$ cat config.mk
export PLATFORM = asap7
export DESIGN_NAME = alu_mc_flat
export DESIGN_NICKNAME = d
export VERILOG_FILES = /design/src/rtl/alu_mc_if.sv /design/src/rtl/alu_mc.sv /design/src/flat_wrapper.sv
export SDC_FILE = /design/constraint.sdc
export NUM_CORES = 1
export LEC_CHECK = 0
export ABC_AREA = 1
export BUFFER_PORTS_ARGS = -buffer_cell BUFx4_ASAP7_75t_R
export CORE_ASPECT_RATIO = 0.75
export CORE_MARGIN = 1.5
export CORE_UTILIZATION = 30
export CORNER = TC
export CTS_CLUSTER_SIZE = 28
export DETAILED_ROUTE_END_ITERATION = 8
export PLACE_DENSITY = 0.57
export SYNTH_ARGS = -nofsm -noshare
export SYNTH_HDL_FRONTEND = slang
export SYNTH_SLANG_ARGS = --single-unit
$ cat constraint.sdc
# times in ps, capacitances in fF
create_clock -name i_clk -period 1360 [get_ports i_clk]
set_input_delay 204 -clock i_clk [delete_from_list [all_inputs] [get_ports i_clk]]
set_output_delay 204 -clock i_clk [all_outputs]
set_load 2 [all_outputs]
$ cat src/rtl/alu_mc_if.sv
// Request/result bundle between the register-file read ports, the multi-cycle ALU
// and the writeback mux.
interface alu_mc_if #(
    parameter int WIDTH = 16
);
    logic             start;
    logic [2:0]       alu_op;
    logic [WIDTH-1:0] alu_A;
    logic [WIDTH-1:0] alu_B;
    logic             busy;
    logic             done;
    logic [WIDTH-1:0] alu;
    logic             zf;
    logic             nf;
    logic             cf;
    logic             vf;

    modport master (
        output start, alu_op, alu_A, alu_B,
        input  busy, done, alu, zf, nf, cf, vf
    );

    modport slave (
        input  start, alu_op, alu_A, alu_B,
        output busy, done, alu, zf, nf, cf, vf
    );
endinterface

$ cat src/rtl/alu_mc.sv
// Multi-cycle ALU: seven single-edge operations plus an iterative shift-add MUL,
// with registered result, N/C/V/Z flags and a start/done handshake.
module alu_mc #(
    parameter int WIDTH = 16
) (
    input  logic     i_clk,
    input  logic     i_rst,
    alu_mc_if.slave  bus
);
    localparam int SH_W = $clog2(WIDTH);
    localparam logic [SH_W:0] CNT_ONE  = (SH_W+1)'(1);
    localparam logic [SH_W:0] CNT_FULL = (SH_W+1)'(WIDTH);

    typedef enum logic {IDLE, MUL} state_t;

    state_t             r_state;
    state_t             w_nextState;
    logic [SH_W:0]      r_cnt;
    logic [2*WIDTH-1:0] r_mcand;
    logic [2*WIDTH-1:0] r_acc;
    logic [WIDTH-1:0]   r_mplier;
    logic [WIDTH-1:0]   r_alu;
    logic               r_zf, r_nf, r_cf, r_vf, r_done;

    logic               w_opLoad, w_mulLoad, w_mulStep, w_mulLast;
    logic [2*WIDTH-1:0] w_accNext;
    logic [SH_W-1:0]    w_shAmt;
    logic [WIDTH:0]     w_sum, w_diff, w_shl, w_shr;
    logic [WIDTH-1:0]   w_res;
    logic               w_cf, w_vf;

    assign w_shAmt   = bus.alu_B[SH_W-1:0];
    assign w_sum     = {1'b0, bus.alu_A} + {1'b0, bus.alu_B};
    assign w_diff    = {1'b0, bus.alu_A} - {1'b0, bus.alu_B};
    // The extra bit on each shift captures the last bit shifted out (0 for amount 0).
    assign w_shl     = {1'b0, bus.alu_A} << w_shAmt;
    assign w_shr     = {bus.alu_A, 1'b0} >> w_shAmt;
    assign w_accNext = r_mplier[0] ? (r_acc + r_mcand) : r_acc;

    always_comb begin
        w_nextState = r_state;
        w_opLoad    = 1'b0;
        w_mulLoad   = 1'b0;
        w_mulStep   = 1'b0;
        w_mulLast   = 1'b0;
        case (r_state)
            IDLE: begin
                if (bus.start) begin
                    if (bus.alu_op == 3'b111) begin
                        w_mulLoad   = 1'b1;
                        w_nextState = MUL;
                    end else begin
                        w_opLoad = 1'b1;
                    end
                end
            end
            MUL: begin
                w_mulStep = 1'b1;
                if (r_cnt == CNT_ONE) begin
                    w_mulLast   = 1'b1;
                    w_nextState = IDLE;
                end
            end
            default: w_nextState = IDLE;
        endcase
    end

    always_comb begin
        w_res = '0;
        w_cf  = 1'b0;
        w_vf  = 1'b0;
        case (bus.alu_op)
            3'b000: begin
                w_res = w_sum[WIDTH-1:0];
                w_cf  = w_sum[WIDTH];
                w_vf  = (bus.alu_A[WIDTH-1] == bus.alu_B[WIDTH-1]) &&
                        (w_sum[WIDTH-1] != bus.alu_A[WIDTH-1]);
            end
            3'b001: begin
                w_res = w_diff[WIDTH-1:0];
                w_cf  = w_diff[WIDTH];
                w_vf  = (bus.alu_A[WIDTH-1] != bus.alu_B[WIDTH-1]) &&
                        (w_diff[WIDTH-1] != bus.alu_A[WIDTH-1]);
            end
            3'b010: w_res = bus.alu_A & bus.alu_B;
            3'b011: w_res = bus.alu_A | bus.alu_B;
            3'b100: w_res = bus.alu_A ^ bus.alu_B;
            3'b101: begin
                w_res = w_shl[WIDTH-1:0];
                w_cf  = w_shl[WIDTH];
            end
            3'b110: begin
                w_res = w_shr[WIDTH:1];
                w_cf  = w_shr[0];
            end
            default: ;
        endcase
    end

    always_ff @(posedge i_clk) begin
        if (i_rst) begin
            r_state <= IDLE;
        end else begin
            r_state <= w_nextState;
        end
    end

    always_ff @(posedge i_clk) begin
        if (i_rst) begin
            r_cnt    <= '0;
            r_mcand  <= '0;
            r_acc    <= '0;
            r_mplier <= '0;
            r_alu    <= '0;
            r_zf     <= 1'b0;
            r_nf     <= 1'b0;
            r_cf     <= 1'b0;
            r_vf     <= 1'b0;
            r_done   <= 1'b0;
        end else begin
            r_done <= 1'b0;
            if (w_opLoad) begin
                r_alu  <= w_res;
                r_zf   <= (w_res == '0);
                r_nf   <= w_res[WIDTH-1];
                r_cf   <= w_cf;
                r_vf   <= w_vf;
                r_done <= 1'b1;
            end
            if (w_mulLoad) begin
                r_mcand  <= {{WIDTH{1'b0}}, bus.alu_A};
                r_mplier <= bus.alu_B;
                r_acc    <= '0;
                r_cnt    <= CNT_FULL;
            end
            // One multiplier bit per edge; the final partial sum is written straight out.
            if (w_mulStep) begin
                r_acc    <= w_accNext;
                r_mcand  <= r_mcand << 1;
                r_mplier <= r_mplier >> 1;
                r_cnt    <= r_cnt - CNT_ONE;
            end
            if (w_mulLast) begin
                r_alu  <= w_accNext[WIDTH-1:0];
                r_zf   <= (w_accNext[WIDTH-1:0] == '0);
                r_nf   <= w_accNext[WIDTH-1];
                r_cf   <= |w_accNext[2*WIDTH-1:WIDTH];
                r_vf   <= 1'b0;
                r_done <= 1'b1;
            end
        end
    end

    assign bus.busy = (r_state == MUL);
    assign bus.done = r_done;
    assign bus.alu  = r_alu;
    assign bus.zf   = r_zf;
    assign bus.nf   = r_nf;
    assign bus.cf   = r_cf;
    assign bus.vf   = r_vf;
endmodule

$ cat src/flat_wrapper.sv
// flat-port wrapper written by rule: the top's interface ports become plain ports
module alu_mc_flat 
#(
    parameter int WIDTH = 16
)
  (i_clk, i_rst, bus_start, bus_alu_op, bus_alu_A, bus_alu_B, bus_busy, bus_done, bus_alu, bus_zf, bus_nf, bus_cf, bus_vf);
  alu_mc_if #(.WIDTH(WIDTH)) bus_i ();
  input  logic i_clk;
  input  logic i_rst;
  input wire logic [$bits(bus_i.start)-1:0] bus_start;
  input wire logic [$bits(bus_i.alu_op)-1:0] bus_alu_op;
  input wire logic [$bits(bus_i.alu_A)-1:0] bus_alu_A;
  input wire logic [$bits(bus_i.alu_B)-1:0] bus_alu_B;
  output wire logic [$bits(bus_i.busy)-1:0] bus_busy;
  output wire logic [$bits(bus_i.done)-1:0] bus_done;
  output wire logic [$bits(bus_i.alu)-1:0] bus_alu;
  output wire logic [$bits(bus_i.zf)-1:0] bus_zf;
  output wire logic [$bits(bus_i.nf)-1:0] bus_nf;
  output wire logic [$bits(bus_i.cf)-1:0] bus_cf;
  output wire logic [$bits(bus_i.vf)-1:0] bus_vf;
  assign bus_i.start = bus_start;
  assign bus_i.alu_op = bus_alu_op;
  assign bus_i.alu_A = bus_alu_A;
  assign bus_i.alu_B = bus_alu_B;
  assign bus_busy = bus_i.busy;
  assign bus_done = bus_i.done;
  assign bus_alu = bus_i.alu;
  assign bus_zf = bus_i.zf;
  assign bus_nf = bus_i.nf;
  assign bus_cf = bus_i.cf;
  assign bus_vf = bus_i.vf;
  alu_mc #(.WIDTH(WIDTH)) u_core (.i_clk(i_clk), .i_rst(i_rst), .bus(bus_i));
endmodule
==> results of run 1 <==
==> flip-flops by register name (all words and copies together) (netlist names) <==
| name | cells |
|---|---|
| u_core.bus.cf | 1 |
| u_core.r_mcand | 32 |
| u_core.r_mplier | 16 |
| u_core.bus.alu | 15 |
| u_core.bus.nf | 1 |
| u_core.bus.done | 1 |
| u_core.r_cnt | 5 |
| u_core.r_acc | 32 |
| u_core.bus.zf | 1 |
| u_core.bus.busy | 1 |
| u_core.bus.vf | 1 |
==> worst paths after layout <==
check / startpoint / end
hold / removal: u_core.r_mplier[4] / u_core.r_mplier[4]
setup / recovery: bus_alu_B[1] / u_core.bus.zf
hold reg to reg: u_core.r_mplier[4] / u_core.r_mplier[4]
setup reg to reg: u_core.bus.busy / u_core.r_acc[6]
==> cell usage in the layout, fill, tap and decap left out, drive strengths merged <==
cell type,count
AOI221,2
AO22,35
BUF,76
AO221,17
OR3,11
AND2,179
OA21,63
AOI22,8
NOR2,217
XNOR2,39
FA,4
OR2,6
INV,264
NOR3,11
AO21,135
OR4,1
AND5,1
XOR2,51
OAI21,120
NAND2,212
AND4,2
AOI21,152
NAND3,13
DFFHQN,106
MAJ,7
AO32,18
AOI211,4
AND3,26
CKINVDC,3
OA211,2
AO211,1
OAI22,5
==> layer usage <==
layer  vias up  global-route usage [%]  share of wire, %
M1        5777                       -                 -
M2        8239                   20.48                45
M3         917                   12.25                40
M4          91                   3.356                13
M5           0                   1.120               1.7
M6           0                       0                 0
M7           -                       0                 0
==> report_power, final <==
part	switching (mW)	internal, mW
clock	0.0390	0.0405
combinational	0.0567	0.0345
sequential	0.00234	0.0959
==> kinds of logic (layout without fill, tap and decap cells) <==
family                     count (synthesis)  after routing  synth area share [%]
and+or+nand+nor                          679            679                 32.62
AOI/OAI and AO/OA                        562            562                 32.90
buffers and inverters                    342            343                 9.713
DFF                                      106            106                 16.24
xor gates and xnor gates                  90             90                 7.614
adders and majority gates                 11             11                0.9115
==> area by class of cell <==
| cell class | count | area (um2) |
|---|---|---|
| Sequential cell | 106 | 30.91 |
| Tap cell | 201 | 5.861 |
| Timing Repair Buffer | 65 | 6.546 |
| Fill cell | 3016 | 427.8 |
| Multi-Input combinational cell | 1342 | 140.9 |
| Clock buffer | 11 | 2.449 |
| Inverter | 262 | 11.81 |
| Clock inverter | 5 | 1.210 |
==> per-stage QoR <==
step                worst slack (ps)  std cells  area, um2  utilization [%]
floorplan                      748.6       1790      190.3                -
global placement               619.5       1976      196.1            31.25
detailed placement             618.4       1976      196.1            31.25
CTS                            687.6       1992      199.7            31.83
global route                   656.4       1992      199.7            31.83
finish                         659.2       1992      199.7            31.83
==> results.json, run 1 <==
{
  "rsz0062_at_grt": "false",
  "critPathArrivalTime_ps": 747,
  "finalCriticalPeriod_ps": 700.8,
  "wl_per_cell_um": 2.569,
  "seq_area_frac_synth_pct": 16.24,
  "postCtsSetupBuffers": 0,
  "dr_wl_m3_um": 2022,
  "hold_buffers": 0,
  "synth.cell_area_um2": 190.3,
  "synth_area_leaders": "DFFHQNx1, NOR2x1, NAND2x1, AOI21x1, AND2x2",
  "grt.total_usage_pct": 7.562,
  "drc": 0,
  "power_density_nw_per_um2": 1347,
  "grt_max_degree": 78,
  "skew_ps": 4.972,
  "tightest_slew_ps": 280.8,
  "n_antenna_cell": 0,
  "wirelength_um": 5117,
  "min_path_cells": 1,
  "worstSetupPathType": "primary input to flip-flop",
  "r2r_slack_ps": 847,
  "cts_tree": "built",
  "ys_ff_latch": 106,
  "h-tree-depth": 3,
  "finalHoldViolations": 0,
  "crit_chain": "BUFx4 > INVx3 > NAND2x1 > NAND2x1 > OAI21x1 > AO21x1 > NAND2x1 > NAND2x1 > AND2x2 > OA21x2 > FAx1 > NOR2x1 > OR4x1 > AOI211x1 > OAI21x1 > NOR2x1 > NAND3x1 > AOI21x1",
  "drv_slew": 0,
  "finalCritPeriodShare_pct": 51.53,
  "syn_avg_cell_area_um2": 0.1063,
  "io_pins": 60,
  "root_buffer": "BUFx8",
  "crit_buf_inv": 2,
  "worstPathMaxFanout": 38,
  "r2r_cells": 7,
  "clk_pin_slew_ps": 22,
  "worst_path_most_repeated_cell": "NAND2x1",
  "cts_buffers": 9,
  "status": "completed",
  "critPathTopFamily": "simple AND/OR/NAND/NOR gates",
  "yosysMostFrequentCell": "INVx1",
  "ctsLongestPathBuffers": 2,
  "area_growth_syn_to_layout_pct": 4.933,
  "drtIter0Drc": 291,
  "grt_pass1_wl_um": 7537,
  "wl_m2_um": 2322,
  "yosys_warnings": 1,
  "finalHoldWorstSlack_ps": 52.34,
  "maxCapViolCount": 0,
  "grt_overflow": 0,
  "ys_types": 43,
  "ys_async_sr_fraction_pct": 0,
  "worstPathRequired_ps": 1406,
  "synth_commonest_cells": "INVx1, NOR2x1, NAND2x1",
  "core-area_um2": 627.5,
  "synth_ff_type": "DFFHQNx1",
  "p_leak_nw": 180.6,
  "slew_headroom_pct": 12.26,
  "yosys.area.top_type_share_pct": 16.24,
  "clk_latency_ps": 61,
  "synth_top_area_cell": "DFFHQNx1",
  "initial_core_util_pct": 30.33,
  "wl_m4_um": 684,
  "grt_pass1_vias": 12890,
  "syn_nets": 1832,
  "syn_inst": 1790,
  "place_congestion": 0.6201,
  "max_stage_delay_ps": 70,
  "power_uw": 269.0,
  "drtPass1Iterations": 4,
  "worst-path-stages": 18,
  "cp-end-kind": "flip-flop",
  "row_count": 80,
  "die_h_um": 24.81,
  "post_cts_resized": 0,
  "vias": 15020,
  "dieArea_um2": 796.2,
  "nets": 1828,
  "ant_nets": 0,
  "setup-tns-final_ps": 0,
  "setup-violations-final": 0,
  "peakVddDrop_uv": 886.2,
  "drive_gt1_share_pct": 25.80,
  "critPathLaunchType": "primary input",
  "clock_sinks": 106,
  "dp_hpwl_um": 4199,
  "clock.fmax_mhz": 1427,
  "portBuffers": 59,
  "viasPerCell": 7.542,
  "die_w_um": 32.09,
  "min_path_type": "flip-flop to flip-flop",
  "worst_path_max_delay_cell": "INVx3"
}
Power figures use the tool's default switching activity.
==> inputs of run 2 (changes only) <==
- ABC_AREA: 1 -> 0
- PLACE_DENSITY: 0.57 -> 0.59
- clock period: 1360 -> 640 ps (I/O delays scaled with it)
==> run 2 against run 1 <==
Compared with the run above:
- via count increased by 0.24%
- setup slack got worse by 580 ps
- first-iteration DRC count increased by 49%
- sequential cell count unchanged
- critical path type unchanged
- highest routed layer unchanged
==> results.json, run 2 <==
{
  "placedCellCount": 1684,
  "vias": 15060,
  "syn_inst": 1545,
  "regArea_um2": 30.92,
  "final_cell_mix": "OA21x2, INVx1, DFFHQNx1",
  "ys_async_sr_fraction_pct": 0,
  "clk_latency_ps": 62,
  "tightest_slew_ps": 252.1,
  "post_cts_resized": 0,
  "initial_core_util_pct": 30.23,
  "drtIter0Drc": 434,
  "grt_max_degree": 68,
  "synth_ff_type": "DFFHQNx1",
  "clock_sinks": 106,
  "grt_overflow": 0,
  "dp_hpwl_um": 4008,
  "post-route-cell-area_um2": 186.2,
  "pwr-share-clk_pct": 29.1,
  "n_antenna_cell": 0,
  "drc": 0,
  "swShare_pct": 33.79,
  "row_count": 78,
  "ant_nets": 0,
  "synth_area_leaders": "DFFHQNx1, OA21x2, BUFx2, NAND2x1, NOR2x1",
  "critPathArrivalTime_ps": 611,
  "area_growth_syn_to_layout_pct": 3.559,
  "slew_headroom_pct": 21.21,
  "setup-violations-final": 0,
  "yosys.area.top_type_share_pct": 17.19,
  "synth_top_area_cell": "DFFHQNx1",
  "maxCapViolCount": 0,
  "worstPathMaxFanout": 10,
  "setup-tns-final_ps": 0,
  "yosysMostFrequentCell": "BUFx2",
  "power_density_nw_per_um2": 3007,
  "wl_m4_um": 748,
  "power_uw": 559.9,
  "dr_wl_m3_um": 2177,
  "p_leak_nw": 170.7,
  "cts_tree": "built",
  "min_path_type": "flip-flop to flip-flop",
  "clock.fmax_mhz": 1774,
  "viasPerCell": 8.864,
  "drv_slew": 0,
  "syn_nets": 1587,
  "critPathLaunchType": "primary input",
  "p_comb_share_pct": 33.4,
  "wirelength_um": 5232,
  "yosys_warnings": 1,
  "hold_buffers": 0,
  "wl_per_cell_um": 3.079,
  "grt.total_usage_pct": 8.078,
  "portBuffers": 59,
  "cp-end-kind": "flip-flop",
  "top_regs": "u_core.r_acc: 32 flops, u_core.r_mcand: 32 flops, u_core.r_mplier: 16 flops",
  "worstPathRequired_ps": 687,
  "die_w_um": 31.27,
  "final_cells": 1699,
  "status": "completed",
  "grt_pass1_wl_um": 7632,
  "worstSetupPathType": "primary input to flip-flop",
  "die_h_um": 24.20,
  "nets": 1541,
  "placed_cell_area_um2": 183.1,
  "dieArea_um2": 756.8,
  "synth_commonest_cells": "BUFx2, OA21x2, INVx1",
  "place_ws_ps": 20.98,
  "ys_types": 48,
  "grt_pass1_vias": 12630,
  "fill_cells": 2743,
  "finalCritPeriodShare_pct": 88.07,
  "ctsLongestPathBuffers": 2,
  "p_int_uw": 370.6,
  "drtPass1Iterations": 7,
  "io_pins": 60,
  "root_buffer": "BUFx8",
  "cts_buffers": 9,
  "place_congestion": 0.6654,
  "setup_ws_ps": 76.34,
  "syn_avg_cell_area_um2": 0.1164,
  "final_common_cell": "OA21x2",
  "ys_ff_latch": 106,
  "finalHoldViolations": 0,
  "final_util_pct": 31.31,
  "wl_m2_um": 2221,
  "drive_gt1_share_pct": 39.92,
  "seq_area_frac_synth_pct": 17.19,
  "finalCriticalPeriod_ps": 563.7,
  "peakVddDrop_uv": 1525,
  "postCtsSetupBuffers": 0,
  "h-tree-depth": 3,
  "skew_ps": 5.549,
  "clk_pin_slew_ps": 26,
  "multi_input_area_um2": 133.1,
  "finalHoldWorstSlack_ps": 52.40,
  "synth.cell_area_um2": 179.8,
  "core-area_um2": 594.8,
  "pwr-share-seq_pct": 37.6,
  "rsz0062_at_grt": "false",
  "power.switching_uw": 189.2
}
-- run 2: cell count changes in the layout (fill, tap and decap cells not counted), sizes merged, moves of 31 or more --
cell / before / now
NOR2: 217 / 99
AOI21: 152 / 46
OA21: 63 / 111
NAND2: 212 / 99
MAJ: 7 / 53
INV: 264 / 115
AND3: 26 / 65
AND2: 179 / 95
OAI21: 120 / 32
AO21: 135 / 75
OR3: 11 / 64
OA211: 2 / 51
OR2: 6 / 37
-- run 2: worst max-delay path, stage by stage --
cell,delay (ps)
BUFx4,29
XOR2x2,45
AND4x1,32
OR2x2,29
AO22x1,36
AND3x1,36
AO21x1,28
AO21x1,24
AO22x1,33
FAx1,45
INVx1,12
AO22x1,30
NAND2x1,11
AND4x1,33
OA21x2,23
AND5x1,41
OA21x2,23
-- run 2: per-layer routing --
layer	vias up	part of all wire, %	GRT usage, %
M7	-	0	0
M6	0	0	0
M5	0	1.6	1.142
M4	91	14	3.435
M3	1205	42	13.48
M2	8361	42	21.68
M1	5403	-	-
-- run 2: cells by family (layout without fill, tap and decap cells) --
logic type                 count (synthesis)  count (layout)  synth area share, %
adders and majority gates                 57              57                4.321
AOI/OAI and AO/OA                        483             483                32.75
DFF                                      106             106                17.19
buffers and inverters                    254             212                8.789
xor gates and xnor gates                 106             106                9.478
and+or+nand+nor                          539             539                27.47
-- run 2: worst paths after layout --
check / startpoint / endpoint / slack (ps) / depth (start not counted)
worst max register to register: u_core.r_mcand[7] / u_core.bus.cf / 138 / 11
worst min register to register: u_core.r_mplier[6] / u_core.r_mplier[6] / 52 / 1
worst min-delay path: u_core.r_mplier[6] / u_core.r_mplier[6] / 52 / 1
worst max-delay path: bus_alu_B[3] / u_core.bus.zf / 76 / 17
-- run 2: layout make-up --
type,count,share of cell area [%]
clock buffer,11,1.315
clock inverter,4,0.3601
inverter,112,2.654
multi-input combinational,1185,71.48
sequential,106,16.61
tap,196,3.069
timing repair buffer,85,4.517
-- run 2: power groups by stage --
stage | clock (mW) | sequential (mW) | combinational (mW)
after floorplan | 0 | 0.216 | 0.153
after global placement | 0 | 0.219 | 0.184
after detailed placement | 0 | 0.219 | 0.184
after CTS | 0.164 | 0.211 | 0.184
after global routing | 0.170 | 0.211 | 0.193
final | 0.163 | 0.210 | 0.187
==> inputs of run 3 (changes only) <==
- ABC_AREA: 0 -> 1
- CELL_PAD_IN_SITES_DETAIL_PLACEMENT: default -> 0
- CELL_PAD_IN_SITES_GLOBAL_PLACEMENT: default -> 1
- GPL_TIMING_DRIVEN: default -> 0
- PLACE_DENSITY: 0.59 -> 0.69
==> run 3 against run 2 <==
Compared with the run above:
- sequential share of layout area fell by 1.5 points
- maximum frequency rose by 7.9%
- clock power is 15% lower
- non-clock buffer count is 44 higher
- sequential power barely moved
- power down 1.4%
- first-iteration DRC count down 42%
==> results.json, run 3 (synthesized netlist as in run 1, its figures left out) <==
{
  "status": "completed",
  "worstPathMaxFanout": 10,
  "cp-end-kind": "flip-flop",
  "h-tree-depth": 3,
  "timing.rr.start": "u_core.r_acc[1]",
  "portBuffers": 49,
  "worstSetupPathType": "primary input to flip-flop",
  "peakVddDrop_uv": 1254,
  "p_leak_nw": 186.7,
  "io_pins": 60,
  "worstPathRequired_ps": 686,
  "post_cts_resized": 0,
  "worstSetupStartpoint": "bus_alu_B[1]",
  "root_buffer": "BUFx8",
  "clk_pin_slew_ps": 24,
  "wirelength_um": 5736,
  "clock_sinks": 106,
  "nets": 1892,
  "vias": 15780,
  "place_congestion": 0.6267,
  "drtIter0Drc": 252,
  "clock.fmax_mhz": 1914,
  "tightest_slew_ps": 100.2,
  "viasPerCell": 7.677,
  "die_w_um": 32.09,
  "wl_per_cell_um": 2.790,
  "finalCriticalPeriod_ps": 522.4,
  "min_path_cells": 1,
  "core-area_um2": 627.5,
  "setup-tns-final_ps": 0,
  "r2r_end": "u_core.bus.cf",
  "slew_headroom_pct": 68.67,
  "drv_slew": 0,
  "critPathArrivalTime_ps": 568,
  "r2r_slack_ps": 205,
  "finalCritPeriodShare_pct": 81.62,
  "power_density_nw_per_um2": 2706,
  "critPathLaunchType": "primary input",
  "grt.total_usage_pct": 8.449,
  "rsz0062_at_grt": "false",
  "min_path_type": "flip-flop to flip-flop",
  "place_ws_ps": 62.57,
  "grt_overflow": 0,
  "n_antenna_cell": 0,
  "fill_cells": 3103,
  "row_count": 80,
  "hold_buffers": 0,
  "ctsLongestPathBuffers": 2,
  "grt_pass1_vias": 13510,
  "maxCapViolCount": 0,
  "clk_latency_ps": 61,
  "setup-violations-final": 0,
  "ant_nets": 0,
  "drive_gt1_share_pct": 28.19,
  "area_growth_syn_to_layout_pct": 7.170,
  "final_common_cell": "INVx1",
  "final_cell_mix": "INVx1, NOR2x1, NAND2x1",
  "cts_buffers": 9,
  "setup_ws_ps": 117.6,
  "cts_tree": "built",
  "drc": 0,
  "dieArea_um2": 796.2,
  "postCtsSetupBuffers": 0,
  "grt_max_degree": 21,
  "finalHoldViolations": 0,
  "skew_ps": 4.988,
  "drtPass1Iterations": 4,
  "top_regs": "u_core.r_acc: 32 flops, u_core.r_mcand: 32 flops, u_core.r_mplier: 16 flops",
  "grt_pass1_wl_um": 8244,
  "worstSetupEndpoint": "u_core.bus.zf",
  "r2r_cells": 14,
  "dp_hpwl_um": 4878,
  "initial_core_util_pct": 30.33,
  "die_h_um": 24.81
}
## run 3: stage by stage
stage / hold slack, ps / util (%) / instances / power (mW) / instance area, um2
after floorplan: 50.67 / - / 1790 / 0.3757 / 190.3
after global placement: 51.76 / 32.06 / 2040 / 0.4180 / 201.2
after detailed placement: 52.36 / 32.06 / 2040 / 0.4185 / 201.2
after CTS: 52.41 / 32.51 / 2056 / 0.5519 / 204.0
after global routing: 53.87 / 32.51 / 2056 / 0.5676 / 204.0
final: 52.13 / 32.51 / 2056 / 0.5520 / 204.0
## run 3: worst min path at each step
stage	startpoint	to	slack, ps
6_report	u_core.r_mplier[14]	u_core.r_mplier[14]	52
3_3_place_gp	u_core.r_mplier[1]	u_core.r_mplier[1]	52
4_1_cts	u_core.r_mplier[1]	u_core.r_mplier[1]	52
3_5_place_dp	u_core.r_mplier[1]	u_core.r_mplier[1]	52
5_1_grt	u_core.r_mplier[2]	u_core.r_mplier[2]	54
2_1_floorplan	u_core.r_mplier[14]	u_core.r_mplier[14]	51
## run 3: report_power, final
group,switching (mW),leakage (nW),internal [mW]
clock network,0.0828,3.24,0.0565
logic,0.126,160,0.0784
registers,0.00390,23.4,0.204
total,0.213,187,0.339
## run 3: cell type report
cell class	instances	area, um2	share of cell area [%]
inverters	262	11.77	5.768
flip-flops and latches	106	30.91	15.15
plain buffers	80	6.721	3.295
clock inverters	7	1.210	0.5932
repair buffers	49	5.001	2.452
well taps	201	5.861	2.873
clock buffers	9	1.575	0.7719
multi-input cells	1342	140.9	69.09
## run 3: critical path: stages
cell,delay (ps)
BUFx4,27
BUFx3,30
INVx3,24
NAND2x1,18
NAND2x1,15
OAI21x1,21
AO21x1,41
NAND2x1,22
NAND2x1,15
AND2x2,28
OA21x2,32
FAx1,45
NOR2x1,18
OR4x1,40
AOI211x1,20
OAI21x1,24
NOR2x1,18
NAND3x1,13
AOI21x1,13
## run 3: routing by layer
layer | GRT usage [%] | routed length [um]
M6 | 0 | 0
M2 | 23.20 | 2642
M5 | 1.090 | 75
M3 | 13.75 | 2260
M7 | 0 | 0
M4 | 3.471 | 756
